**src/rtl/rate_sched_pkg.sv**
```systemverilog
// Shared constants and state encoding for the rate scheduler.
package rate_sched_pkg;

    localparam int unsigned CNT_W     = 32;
    localparam int unsigned TC0_DEF   = 99_999_999;
    localparam int unsigned TC1_DEF   = 49_999_999;
    localparam int unsigned TC2_DEF   = 24_999_999;
    localparam int unsigned TC3_DEF   = 12_499_999;
    localparam int unsigned PX_TC_DEF = 3;

    typedef enum logic {
        PAUSED = 1'b0,
        RUN    = 1'b1
    } state_t;

endpackage

```
**src/rtl/strobe_div.sv**
```systemverilog
// Free-running divider: one-cycle registered strobe every TC+1 cycles.
module strobe_div #(
    parameter int unsigned TC = 3
) (
    input  logic clk_in,
    input  logic rst_n,
    output logic en
);

    localparam int unsigned W = ($clog2(TC + 1) < 2) ? 2 : $clog2(TC + 1);

    logic [W-1:0] cnt;

    always_ff @(posedge clk_in or negedge rst_n) begin
        if (!rst_n) begin
            cnt <= '0;
            en  <= 1'b0;
        end else if (cnt == W'(TC)) begin
            cnt <= '0;
            en  <= 1'b1;
        end else begin
            cnt <= cnt + W'(1);
            en  <= 1'b0;
        end
    end

endmodule

```
**src/rtl/rate_sched.sv**
```systemverilog
// Tick scheduler with pause/step control and deferred rate switching.
module rate_sched
    import rate_sched_pkg::*;
#(
    parameter int unsigned TC0   = TC0_DEF,
    parameter int unsigned TC1   = TC1_DEF,
    parameter int unsigned TC2   = TC2_DEF,
    parameter int unsigned TC3   = TC3_DEF,
    parameter int unsigned PX_TC = PX_TC_DEF
) (
    input  logic       clk_in,
    input  logic       rst_n,
    input  logic       run,
    input  logic       step,
    input  logic       rate_req,
    input  logic [1:0] rate_sel,
    output logic       tick,
    output logic       px_en,
    output logic       rate_ack,
    output logic       busy,
    output logic [1:0] cur_rate
);

    state_t             state, state_nxt;
    logic [CNT_W-1:0]   cnt, cnt_nxt;
    logic [CNT_W-1:0]   tc_cur;
    logic               tick_nxt, ack_nxt, busy_nxt;
    logic [1:0]         cur_nxt, pend_rate, pend_nxt;

    strobe_div #(.TC(PX_TC)) u_px_div (
        .clk_in (clk_in),
        .rst_n  (rst_n),
        .en     (px_en)
    );

    always_comb begin
        case (cur_rate)
            2'd0:    tc_cur = CNT_W'(TC0);
            2'd1:    tc_cur = CNT_W'(TC1);
            2'd2:    tc_cur = CNT_W'(TC2);
            default: tc_cur = CNT_W'(TC3);
        endcase
    end

    // Next-state and registered-output logic; a pending rate waits for a wrap
    // while running, but is taken immediately (with a count restart) while paused.
    always_comb begin
        state_nxt = run ? RUN : PAUSED;
        cnt_nxt   = cnt;
        tick_nxt  = 1'b0;
        ack_nxt   = 1'b0;
        busy_nxt  = busy;
        cur_nxt   = cur_rate;
        pend_nxt  = pend_rate;

        if (state == RUN) begin
            if (cnt == tc_cur) begin
                cnt_nxt  = '0;
                tick_nxt = 1'b1;
                if (busy) begin
                    cur_nxt  = pend_rate;
                    busy_nxt = 1'b0;
                    ack_nxt  = 1'b1;
                end
            end else begin
                cnt_nxt = cnt + CNT_W'(1);
            end
        end else begin
            if (step && !run) begin
                cnt_nxt  = '0;
                tick_nxt = 1'b1;
            end
            if (busy) begin
                cnt_nxt  = '0;
                cur_nxt  = pend_rate;
                busy_nxt = 1'b0;
                ack_nxt  = 1'b1;
            end
        end

        // A request coinciding with an application becomes the next pending one.
        if (rate_req) begin
            pend_nxt = rate_sel;
            busy_nxt = 1'b1;
        end
    end

    always_ff @(posedge clk_in or negedge rst_n) begin
        if (!rst_n) begin
            state     <= PAUSED;
            cnt       <= '0;
            tick      <= 1'b0;
            rate_ack  <= 1'b0;
            busy      <= 1'b0;
            cur_rate  <= 2'd0;
            pend_rate <= 2'd0;
        end else begin
            state     <= state_nxt;
            cnt       <= cnt_nxt;
            tick      <= tick_nxt;
            rate_ack  <= ack_nxt;
            busy      <= busy_nxt;
            cur_rate  <= cur_nxt;
            pend_rate <= pend_nxt;
        end
    end

endmodule

```
**config.mk**
```make
export PLATFORM = ihp-sg13g2
export DESIGN_NAME = rate_sched
export DESIGN_NICKNAME = d
export VERILOG_FILES = /design/src/rtl/rate_sched_pkg.sv /design/src/rtl/strobe_div.sv /design/src/rtl/rate_sched.sv
export SDC_FILE = /design/constraint.sdc
export NUM_CORES = 1
export LEC_CHECK = 0
export BUFFER_PORTS_ARGS = -buffer_cell sg13g2_buf_2
export CAP_MARGIN = 0
export CORE_MARGIN = 22
export CORE_UTILIZATION = 30
export CTS_CLUSTER_SIZE = 4
export DETAILED_ROUTE_END_ITERATION = 12
export GPL_TIMING_DRIVEN = 0
export PLACE_DENSITY = 0.47
export SLEW_MARGIN = 20
export SYNTH_ARGS = -nofsm -noshare
export SYNTH_HDL_FRONTEND = slang
export SYNTH_SLANG_ARGS = --single-unit
```
**constraint.sdc**
```tcl
create_clock -name clk_in -period 2.61 [get_ports clk_in]
set_input_delay 0.261 -clock clk_in [delete_from_list [all_inputs] [get_ports clk_in]]
set_output_delay 0.261 -clock clk_in [all_outputs]
set_load 0.005 [all_outputs]
```
* Word level (Yosys, flattened, before mapping)
Index checks and enable logic that the tools add are counted.
** Cells by class
- Reduce and logical (&&, ||, !) cells :: 4
- Eq/ne operators :: 6
- Add/sub/neg operators :: 2
- Multiplexer cells :: 20
** Operators with widths (count)
- $mux W32 :: 4
- $pmux W27 S3 :: 1
- $add A32 B1 Y32 const B :: 1
- $eq A32 B32 Y1 :: 1
- $mux W1 :: 11
- $mux W2 :: 4
- $eq A2 B2 Y1 const B :: 2
- $ne A3 B2 Y1 const B :: 1
- $reduce_bool A3 Y1 :: 1
- $add A2 B1 Y2 const B :: 1
- $eq A2 B1 Y1 const B :: 1
- $logic_not A2 Y1 :: 1
- $ne A2 B1 Y1 const B :: 1
- $logic_and A1 B1 Y1 :: 1
- $logic_not A1 Y1 :: 1
** Word-level totals
- Output and inout port bits :: 6
- Register bits after elaboration :: 43

* Logic depth before layout (Yosys ltp)
Gate-level depths: netlist of the first run.
- Depth after elaboration :: 6
- Depth in mapped cells :: 8
- Gate-level depth less buffers :: 7

* Hierarchy
A second synthesis of the first run with hierarchy kept.
** Unflattened totals
- Cells, all modules :: 257
- Area, all modules :: 4211.1 um^2
** Modules (own cells, without submodules)
- rate_sched :: cells each 251, sequential area each 1959.6 um^2, times used 1, area each 4035.1 um^2
- strobe_div :: cells each 6, sequential area each 147.0 um^2, times used 1, area each 176.0 um^2

* Worst setup path after synthesis of the first run
OpenSTA, ideal clock, no wires.
- Path type :: register -> register
- Start point :: register cnt[1]
- End point :: register cnt[31]
- Path buffers :: 0
- Stages on the path, launching flop included :: 8
- Setup slack :: 1238 ps
- Clock period less this slack :: 1372 ps
- Arrival time :: 1244 ps
- Path through :: dfrbpq_1 -> and4_2 -> nand4_1 -> nor3_2 -> and4_1 -> nand2_2 -> xor2_1 -> o21ai_1
** On the way
- Cells in the longest elaborated chain, start to end :: 3
** RTL lines
- start: declaration :: line rate_sched.sv:25 : logic [CNT_W-1:0] cnt, cnt_nxt;
- start signal: assignment :: line rate_sched.sv:99 : cnt <= cnt_nxt;
- $add A32 B1 Y32 or $eq A32 B32 Y1 (tied branches) :: line rate_sched.sv:66, rate_sched.sv:57
- $mux W32 (*) :: line rate_sched.sv:57 : if (cnt == tc_cur) begin
- $mux W32 (*) :: line rate_sched.sv:56 : if (state == RUN) begin
Every way passes the cells marked *; elsewhere a longest branch is shown, timed or not.
A chain may end at the register's enable or synchronous reset.

* Worst setup path after layout of the first run
Ends and elaborated chain as after synthesis.

==> results of run 1 <==
## cells by family (layout without fill, tap and decap cells)
group           count (synthesis)  in the layout
simple gates                  107            107
compound gates                 66             66
flops                          43             43
buf+inv                        29             74
xor+xnor                        7              7
mux                             4              4
## layout make-up
cell class / count / area (sq um) / share of cell area [%]
clock inverter: 5 / 27.22 / 0.5998
buffer: 8 / 58.06 / 1.279
timing repair buffer: 31 / 246.8 / 5.438
inverter: 21 / 114.3 / 2.519
multi-input combinational: 184 / 1854 / 40.86
clock buffer: 9 / 130.6 / 2.879
sequential: 43 / 2107 / 46.42
## worst max-delay path by stage
| stage | from | to | slack, ps |
|---|---|---|---|
| final | cnt[1] | cnt[31] | 920 |
| after global routing | cur_rate[1] | cnt[23] | 760 |
| after CTS | cnt[20] | cnt[23] | 920 |
| after detailed placement | cnt[20] | cnt[23] | 940 |
| after global placement | cnt[1] | cnt[31] | 900 |
| after floorplan | cnt[1] | cnt[31] | 1240 |
## cells in the final DEF (no fill, tap or decap), types with 4 or more instances in the layout
cell      Yosys  layout
dfrbpq_1     43      43
o21ai_1      29      29
buf_1         8      27
inv_1        21      26
a21oi_1      23      23
nand2_1      21      21
nand3_1      13      13
nor2_1       12      12
nand4_1      12      12
buf_2         0      12
nand2b_1      9       9
buf_4         0       9
nand3b_1      8       8
a22oi_1       7       7
and4_1        6       6
nor2b_1       6       6
and2_1        5       5
and3_1        5       5
a21o_1        4       4
mux2_1        4       4
xnor2_1       4       4
## state kept, by name, indices dropped and copies added, names as in the netlist
register,cells
cur_rate,2
pend_rate,2
tick,1
u_px_div.cnt,2
u_px_div.en,1
busy,1
rate_ack,1
state,1
cnt,32
## worst max-delay path, delay by kind of cell (launching register included)
family / cells / cell delay (ps)
AND/OR/NAND/NOR: 5 / 950
flip-flops: 1 / 250
buffers and inverters: 1 / 190
XOR/XNOR: 1 / 100
AO/OA/AOI/OAI: 1 / 70
## layer usage
metal / wire length [microns] / up-vias
Metal2: 4563 / 918
Metal4: 112 / 0
Metal1: - / 1039
Metal3: 4034 / 29
Metal5: 0 / -
## power groups by stage
stage | clock network (uW) | registers, uW | logic, uW
3_5_place_dp | 0 | 961 | 103
6_report | 291 | 950 | 102
2_1_floorplan | 0 | 958 | 52.8
4_1_cts | 297 | 950 | 103
5_1_grt | 324 | 952 | 114
3_3_place_gp | 0 | 968 | 85.7
## per-stage QoR
step	total power (uW)	worst slack, ps	area (sq um)	cells
after floorplan	1011	1238	4133	256
after global placement	1053	899.9	4242	268
after detailed placement	1064	938.1	4380	287
after CTS	1350	918.6	4538	301
after global routing	1390	758.4	4538	301
final	1343	919.5	4538	301
==> results.md, run 1 <==
- Switching share of total power: a little under a fifth
- Placement Rows: 30
- Top Ports: 13
- Synth cell types: 29
- Internal power: 1100 uW
- Post-synthesis mux area share: 1.756%
- Layout area overhead: 9.789%
- DRC Markers: 0
- Final ANT Viol Nets: 0
- Largest net degree at the start of global routing: 9
- Routability cong.: between 0.4 and 0.5
- Final Net Count: 305
- Metal4 GRT Util: 0%
- CTS tree: built
- Initial antenna violation count: 0
- Clock Power Share: about 22%
- Die height: roughly 160 microns
- Power share of the combinational group: ~7.6%
- Reg-to-reg setup timing slack: roughly 920 ps
- Worst-Skew Late Latency: 240 ps
- H-Tree Depth: 3
- Metal3 usage: under 10%
- Max-fanout violation count: 0
- Top FF cell, synth: dfrbpq_1
- Mapped Cells: 256
- Post-CTS sizing: 0
- Total GRT Usage: roughly 4.8%
- Tcrit/Tclk final: about 65%
- CP max FO: 8
- Synth top area cells: dfrbpq_1 51%, o21ai_1 6.4%, a21oi_1 5.0%
- Post-CTS setup buffer count: 0
- CORE AREA: around 13,000 sq um
- VDD IR-drop max: about 2.3 mV
- Tap cells: 0
- Slowest CP cell: dfrbpq_1
- Pins Over Slew Limit: 0
- Total gr overflow: 0
- Via Count: a little under 2,000
- CTS clk-pin slew, worst paths: around 50 ps
- WP data required: 2720 ps
- Chip Width: 161.4 microns
- Synth Net Count: about 260
- #FFs+latches synth: between 40 and 50
- Final HPWL DP: 6607 microns
- Number of setup violations in the final report: 0
- Initial DRC Count: 85
- Post-synthesis simple-gate area fraction: 25.11%
- Layout Utilization: 34.17%
- Fill cells: approximately 900
- Post-synthesis sequential area ratio: about 51%
- WHS Path Cells: 1
- Clock sinks: 43
- I/O Buffers: 12
- NetSw: around 240 uW
- Fmax: a little under 600 MHz
- Largest family of logic cells by synthesized area: simple AND/OR/NAND/NOR gates
- Clock root buffer: buf_4
- Worst Skew: slightly above 5 ps
- RR Startpoint: cnt[1]
- XOR/XNOR Fraction of Synth Area: under 10%
- Count leader, synth: dfrbpq_1
- Setup Crit Path Kind: reg2reg
- Reg power frac: a little over two thirds
- Area fraction of the dominant cell type after synthesis: 50.97%
- Fin crit period: between 1500 and 2000 ps
- Rel. slew slack: 89.40%
- Worst-path cell chain: and4_2 -> nand4_1 -> nor3_2 -> buf_1 -> and4_1 -> nand2_2 -> xor2_1 -> o21ai_1
- Hold_sp: run
- Hold Path Sink: state
- Max_cap viols: 0
- Mean number of vias per cell: between 6 and 7
- WHS: approximately 110 ps
- Starting Density: between 30% and 40%
- Status: finished clean
- Gr busiest metal: Metal2
- Fraction of layout instances using a drive strength above 1: 8.638%
- Mapped Area: 4133 sq um
- Yosys top cell by area: dfrbpq_1
- Crit. End Element: flip-flop
- GRT Metal2 Usage: between 10% and 20%
- Critical Path Max Stage Delay: between 200 and 300 ps
- Drt wl/cell: between 20 and 30 microns
- CTS max path bufs: 2
- WP data arrival: approximately 1800 ps
- Cell Pwr Density: 295.9 nW/um^2
- Total Wirelength: roughly 8700 microns
- R2R depth: 8
- Element type at the critical path start: flip-flop
- TritonCTS Buffers: 9
- Diodes inserted: 0
- RSZ-0062 raised after global routing: false
- First-pass GRT wire length: about 14,000 microns
- Hold Crit Class: in2reg
- R2R Path End: cnt[31]
- Yosys warning total: 1
- Static leakage: 0.5570 uW
- Hold Vio Cnt, Final: 0
- Die ar.: between 20,000 and 30,000 sq um
- Setup TNS: 0 ps
- Number of global-route vias before repair: just under 2,000
- Synth top cells by count: 43 x dfrbpq_1, 29 x o21ai_1, 23 x a21oi_1, 21 x inv_1, 21 x nand2_1
- Compound-cell area share of the yosys netlist: between 10% and 20%
- Synth Area per Inst: around 16 sq um
- Worst Tran Pin Value: ~270 ps
- Cts hold-fix bufs: 0
- DR pass1 iterations: 4
Power figures use the tool's default switching activity.
==> run 2: changes to the inputs <==
--- a/config.mk
+++ b/config.mk
@@ -5,6 +5,7 @@
 export SDC_FILE = /design/constraint.sdc
 export NUM_CORES = 1
 export LEC_CHECK = 0
+export ABC_AREA = 1
 export BUFFER_PORTS_ARGS = -buffer_cell sg13g2_buf_2
 export CAP_MARGIN = 0
 export CORE_MARGIN = 22
@@ -12,7 +13,7 @@
 export CTS_CLUSTER_SIZE = 4
 export DETAILED_ROUTE_END_ITERATION = 12
 export GPL_TIMING_DRIVEN = 0
-export PLACE_DENSITY = 0.47
+export PLACE_DENSITY = 0.48
 export SLEW_MARGIN = 20
 export SYNTH_ARGS = -nofsm -noshare
 export SYNTH_HDL_FRONTEND = slang
==> constraint.sdc (replaced) <==
create_clock -name clk_in -period 1.5 [get_ports clk_in]
set_input_delay 0.15 -clock clk_in [delete_from_list [all_inputs] [get_ports clk_in]]
set_output_delay 0.15 -clock clk_in [all_outputs]
set_load 0.005 [all_outputs]
==> run 2 against run 1 <==
Net effect:
- routed wire length fell by 2.3%
- the flow now finishes with violations (setup timing)
- combinational power rose by 58%
- die area fell by 2.3%
- via count rose by 3.7%
- clock power rose by 80%
- maximum frequency fell by 6.5%
- power rose by 72%
- critical path type unchanged
- largest cell class unchanged
- largest power group unchanged
- sequential share of layout area fell by 2.9 points
==> results.md, run 2 <==
- Crit. End Element: flip-flop
- WP data required: 1640 ps (-1080 ps)
- Clock sinks: 43 (unchanged)
- Chip Width: 159.5 microns (-1.2%)
- Top FF cell, synth: dfrbpq_1
- CTS clk-pin slew, worst paths: 50 ps (about the same)
- WHS: 77.22 ps (-37.72 ps)
- RSZ-0062 raised after global routing: true
- Number of global-route vias before repair: 2,063 (+4.4%)
- Final Net Count: 359 (+18%)
- CP top delay family: simple AND/OR/NAND/NOR gates
- Rel. slew slack: 90.14% (+0.74 points)
- TritonCTS Buffers: 9 (unchanged)
- Layout area overhead: 21.67%
- Fin crit period: 1808 ps (+117.9 ps)
- DRC Markers: 0 (unchanged)
- Initial antenna violation count: 0 (unchanged)
- CP max FO: 3 (-5)
- Critical Path Max Stage Delay: 200 ps (-50 ps)
- Via Count: 2,059 (+3.7%)
- Synth Area per Inst: 14.61 sq um (-9.5%)
- I/O Buffers: 12 (unchanged)
- Synth cell types: 23 (-21%)
- Status: complete, but fails checks
- Largest register by flop count: cnt
- Die height: 159.5 microns (-1.2%)
- Placed instance area: 4217 sq um (-3.7%)
- VDD IR-drop max: 3.244 mV (+40%)
- CTS max path bufs: 2 (unchanged)
- Cell Pwr Density: 475.0 nW/um^2 (+61%)
- H-Tree Depth: 3 (unchanged)
- Synth Net Count: 281 (+6.8%)
- Hold Crit Class: in2reg
- Drt wl/cell: 23.97 microns (-17%)
- CORE AREA: 13,060 sq um (-1.6%)
- Setup ws final: -308.4 ps (-1228 ps)
- First-pass GRT wire length: 13,270 microns (-1.9%)
- Max FFs per register: 32 (unchanged)
- Commonest non-fill, non-tap cell in the layout: buf_1
- Tap cells: 0 (unchanged)
- Commonest non-fill, non-tap cells in the layout: 46 x buf_1, 45 x inv_1, 37 x nand2_1, 37 x dfrbpq_1, 35 x o21ai_1
- Pins Over Slew Limit: 0 (unchanged)
- Synth top cells by count: 46 x inv_1, 43 x dfrbpq_1, 43 x nand2_1, 35 x o21ai_1, 33 x nand3_1
- Largest net degree at the start of global routing: 9 (unchanged)
- DR pass1 iterations: 4 (unchanged)
- Setup TNS: -3356 ps (-3356 ps)
- Yosys top cell by area: dfrbpq_1
- Element type at the critical path start: flip-flop
- Clock root buffer: buf_4
- Violated checks: setup timing
- Mean number of vias per cell: 5.800 (-12%)
- Worst-path cell chain: nand3_1 -> nor3_2 -> nand4_1 -> buf_2 -> nor3_2 -> nand4_1 -> nor3_2 -> nand4_1 -> buf_2 -> nor3_2 -> buf_1 -> nand4_1 -> nand2_1 -> nor2b_2
- Area fraction of the dominant cell type after synthesis: 52.63% (+1.7 points)
- Mapped Area: 4003 sq um (-3.2%)
- Tcrit/Tclk final: 120.6% (+56 points)
- Max_cap viols: 0 (unchanged)
- Fill cells: 871 (-1.7%)
- Starting Density: 30.64% (-0.48 points)
- Total Wirelength: 8509 microns (-2.3%)
- Post-route design area: 4870 sq um (+7.3%)
- Worst Skew: 5.985 ps (+0.9347 ps)
- Worst Tran Pin Value: 247.2 ps (-18.49 ps)
- DP Worst Slack: -817.7 ps (-1756 ps)
- WP data arrival: 1940 ps (+140 ps)
- CTS tree: built
- Worst-Skew Late Latency: 240 ps (about the same)
- Final ANT Viol Nets: 0 (unchanged)
- Die ar.: 25,440 sq um (-2.3%)
- Slowest CP cell: dfrbpq_2
- #FFs+latches synth: 43 (unchanged)
- Initial DRC Count: 122 (+44%)
- Count leader, synth: inv_1
- Yosys warning total: 1 (unchanged)
- Routability cong.: 0.4819 (+2.1%)
- Post-synthesis sequential area ratio: 52.63% (+1.7 points)
- Static leakage: 0.5271 uW (-5.4%)
- Mapped Cells: 274 (+7.0%)
- Top Ports: 13 (unchanged)
- Total gr overflow: 0 (unchanged)
- Fraction of layout instances using a drive strength above 1: 19.15% (+11 points)
- Setup Crit Path Kind: reg2reg
- Number of setup violations in the final report: 18 (+18)
- Diodes inserted: 0 (unchanged)
- Placement Rows: 30 (unchanged)
- Hold Vio Cnt, Final: 0 (unchanged)
- Final HPWL DP: 5974 microns (-9.6%)
- Worst Path Buf+Inv: 3 (+2)
- Total GRT Usage: 4.654% (-0.098 points)
- Fmax: 553.0 MHz (-6.5%)
- Synth top area cells: dfrbpq_1 53%, o21ai_1 7.9%, nand2_1 7.8%
- Max-fanout violation count: 0 (unchanged)
## run 2: cell types whose count changed in the layout (fill, tap and decap cells not counted), moves of 7 or more
| cell | change |
|---|---|
| nand3_1 | +20 |
| buf_1 | +19 |
| inv_1 | +19 |
| a21oi_1 | -16 |
| nand2_1 | +16 |
| nand3b_1 | -8 |
| buf_2 | +7 |
| nand2b_1 | -7 |
## run 2: stage by stage
step | total power (uW) | instances | utilization (%)
6_report | 2313 | 355 | 37.28
5_1_grt | 2397 | 355 | 37.28
4_1_cts | 2314 | 335 | 35.28
3_5_place_dp | 1786 | 300 | 32.28
3_3_place_gp | 1772 | 286 | 31.50
2_1_floorplan | 1715 | 274 | -
## run 2: tightest hold or removal path: stages
cell and delay, ps:
buf_2 60, nand2_1 30, o21ai_1 40
## run 2: metal layers
metal	vias up	global-route usage [%]	routed length, microns
Metal1	1096	-	-
Metal3	28	7.336	3850
Metal5	-	0	0
Metal2	935	11.81	4519
Metal4	0	0	139
## run 2: worst paths after layout
| path | endpoint | startpoint | depth (start not counted) | slack [ps] |
|---|---|---|---|---|
| worst min-delay path | pend_rate[0] | rate_sel[0] | 3 | 80 |
| max in group asynchronous | cnt[8] | rst_n | 4 | 660 |
| worst max register to register | cnt[31] | cnt[3] | 14 | -310 |
| worst min register to register | u_px_div.cnt[0] | u_px_div.cnt[0] | 1 | 280 |
| worst max-delay path | cnt[31] | cnt[3] | 14 | -310 |
| min in group asynchronous | cnt[24] | rst_n | 2 | 240 |
## run 2: cell families after synthesis
group                     count (synthesis)  share of synthesized area (%)
DFF                                      43                          52.63
buffers and inverters                    52                          7.344
and+or+nand+nor                         128                          27.65
AOI/OAI and AO/OA                        48                          11.19
muxes                                     1                         0.4533
xor gates and xnor gates                  2                         0.7253
## run 2: cell type report
cell class | instances | area, sq um | area share [%]
Buffer | 5 | 52.62 | 1.080
Clock inverter | 5 | 27.22 | 0.5589
Inverter | 46 | 261.3 | 5.365
Clock buffer | 9 | 130.6 | 2.683
Multi-Input combinational cell | 179 | 1655 | 33.98
Sequential cell | 43 | 2117 | 43.48
Timing Repair Buffer | 68 | 626.0 | 12.85
## run 2: timing repair
action / 4_1_cts / 5_1_grt
hold buffers: 1 / 0
hold endpoints to repair: 1 / 0
gates resized for setup: 19 / 26
setup buffers: 40 / 25
setup endpoints to repair: 28 / 32
pin swaps: 13 / 19
## run 2: report_power, final
group | total, uW | switching (uW) | internal [uW]
registers | 1630 | 21.2 | 1610
logic | 161 | 95.9 | 65.4
clock network | 524 | 293 | 231
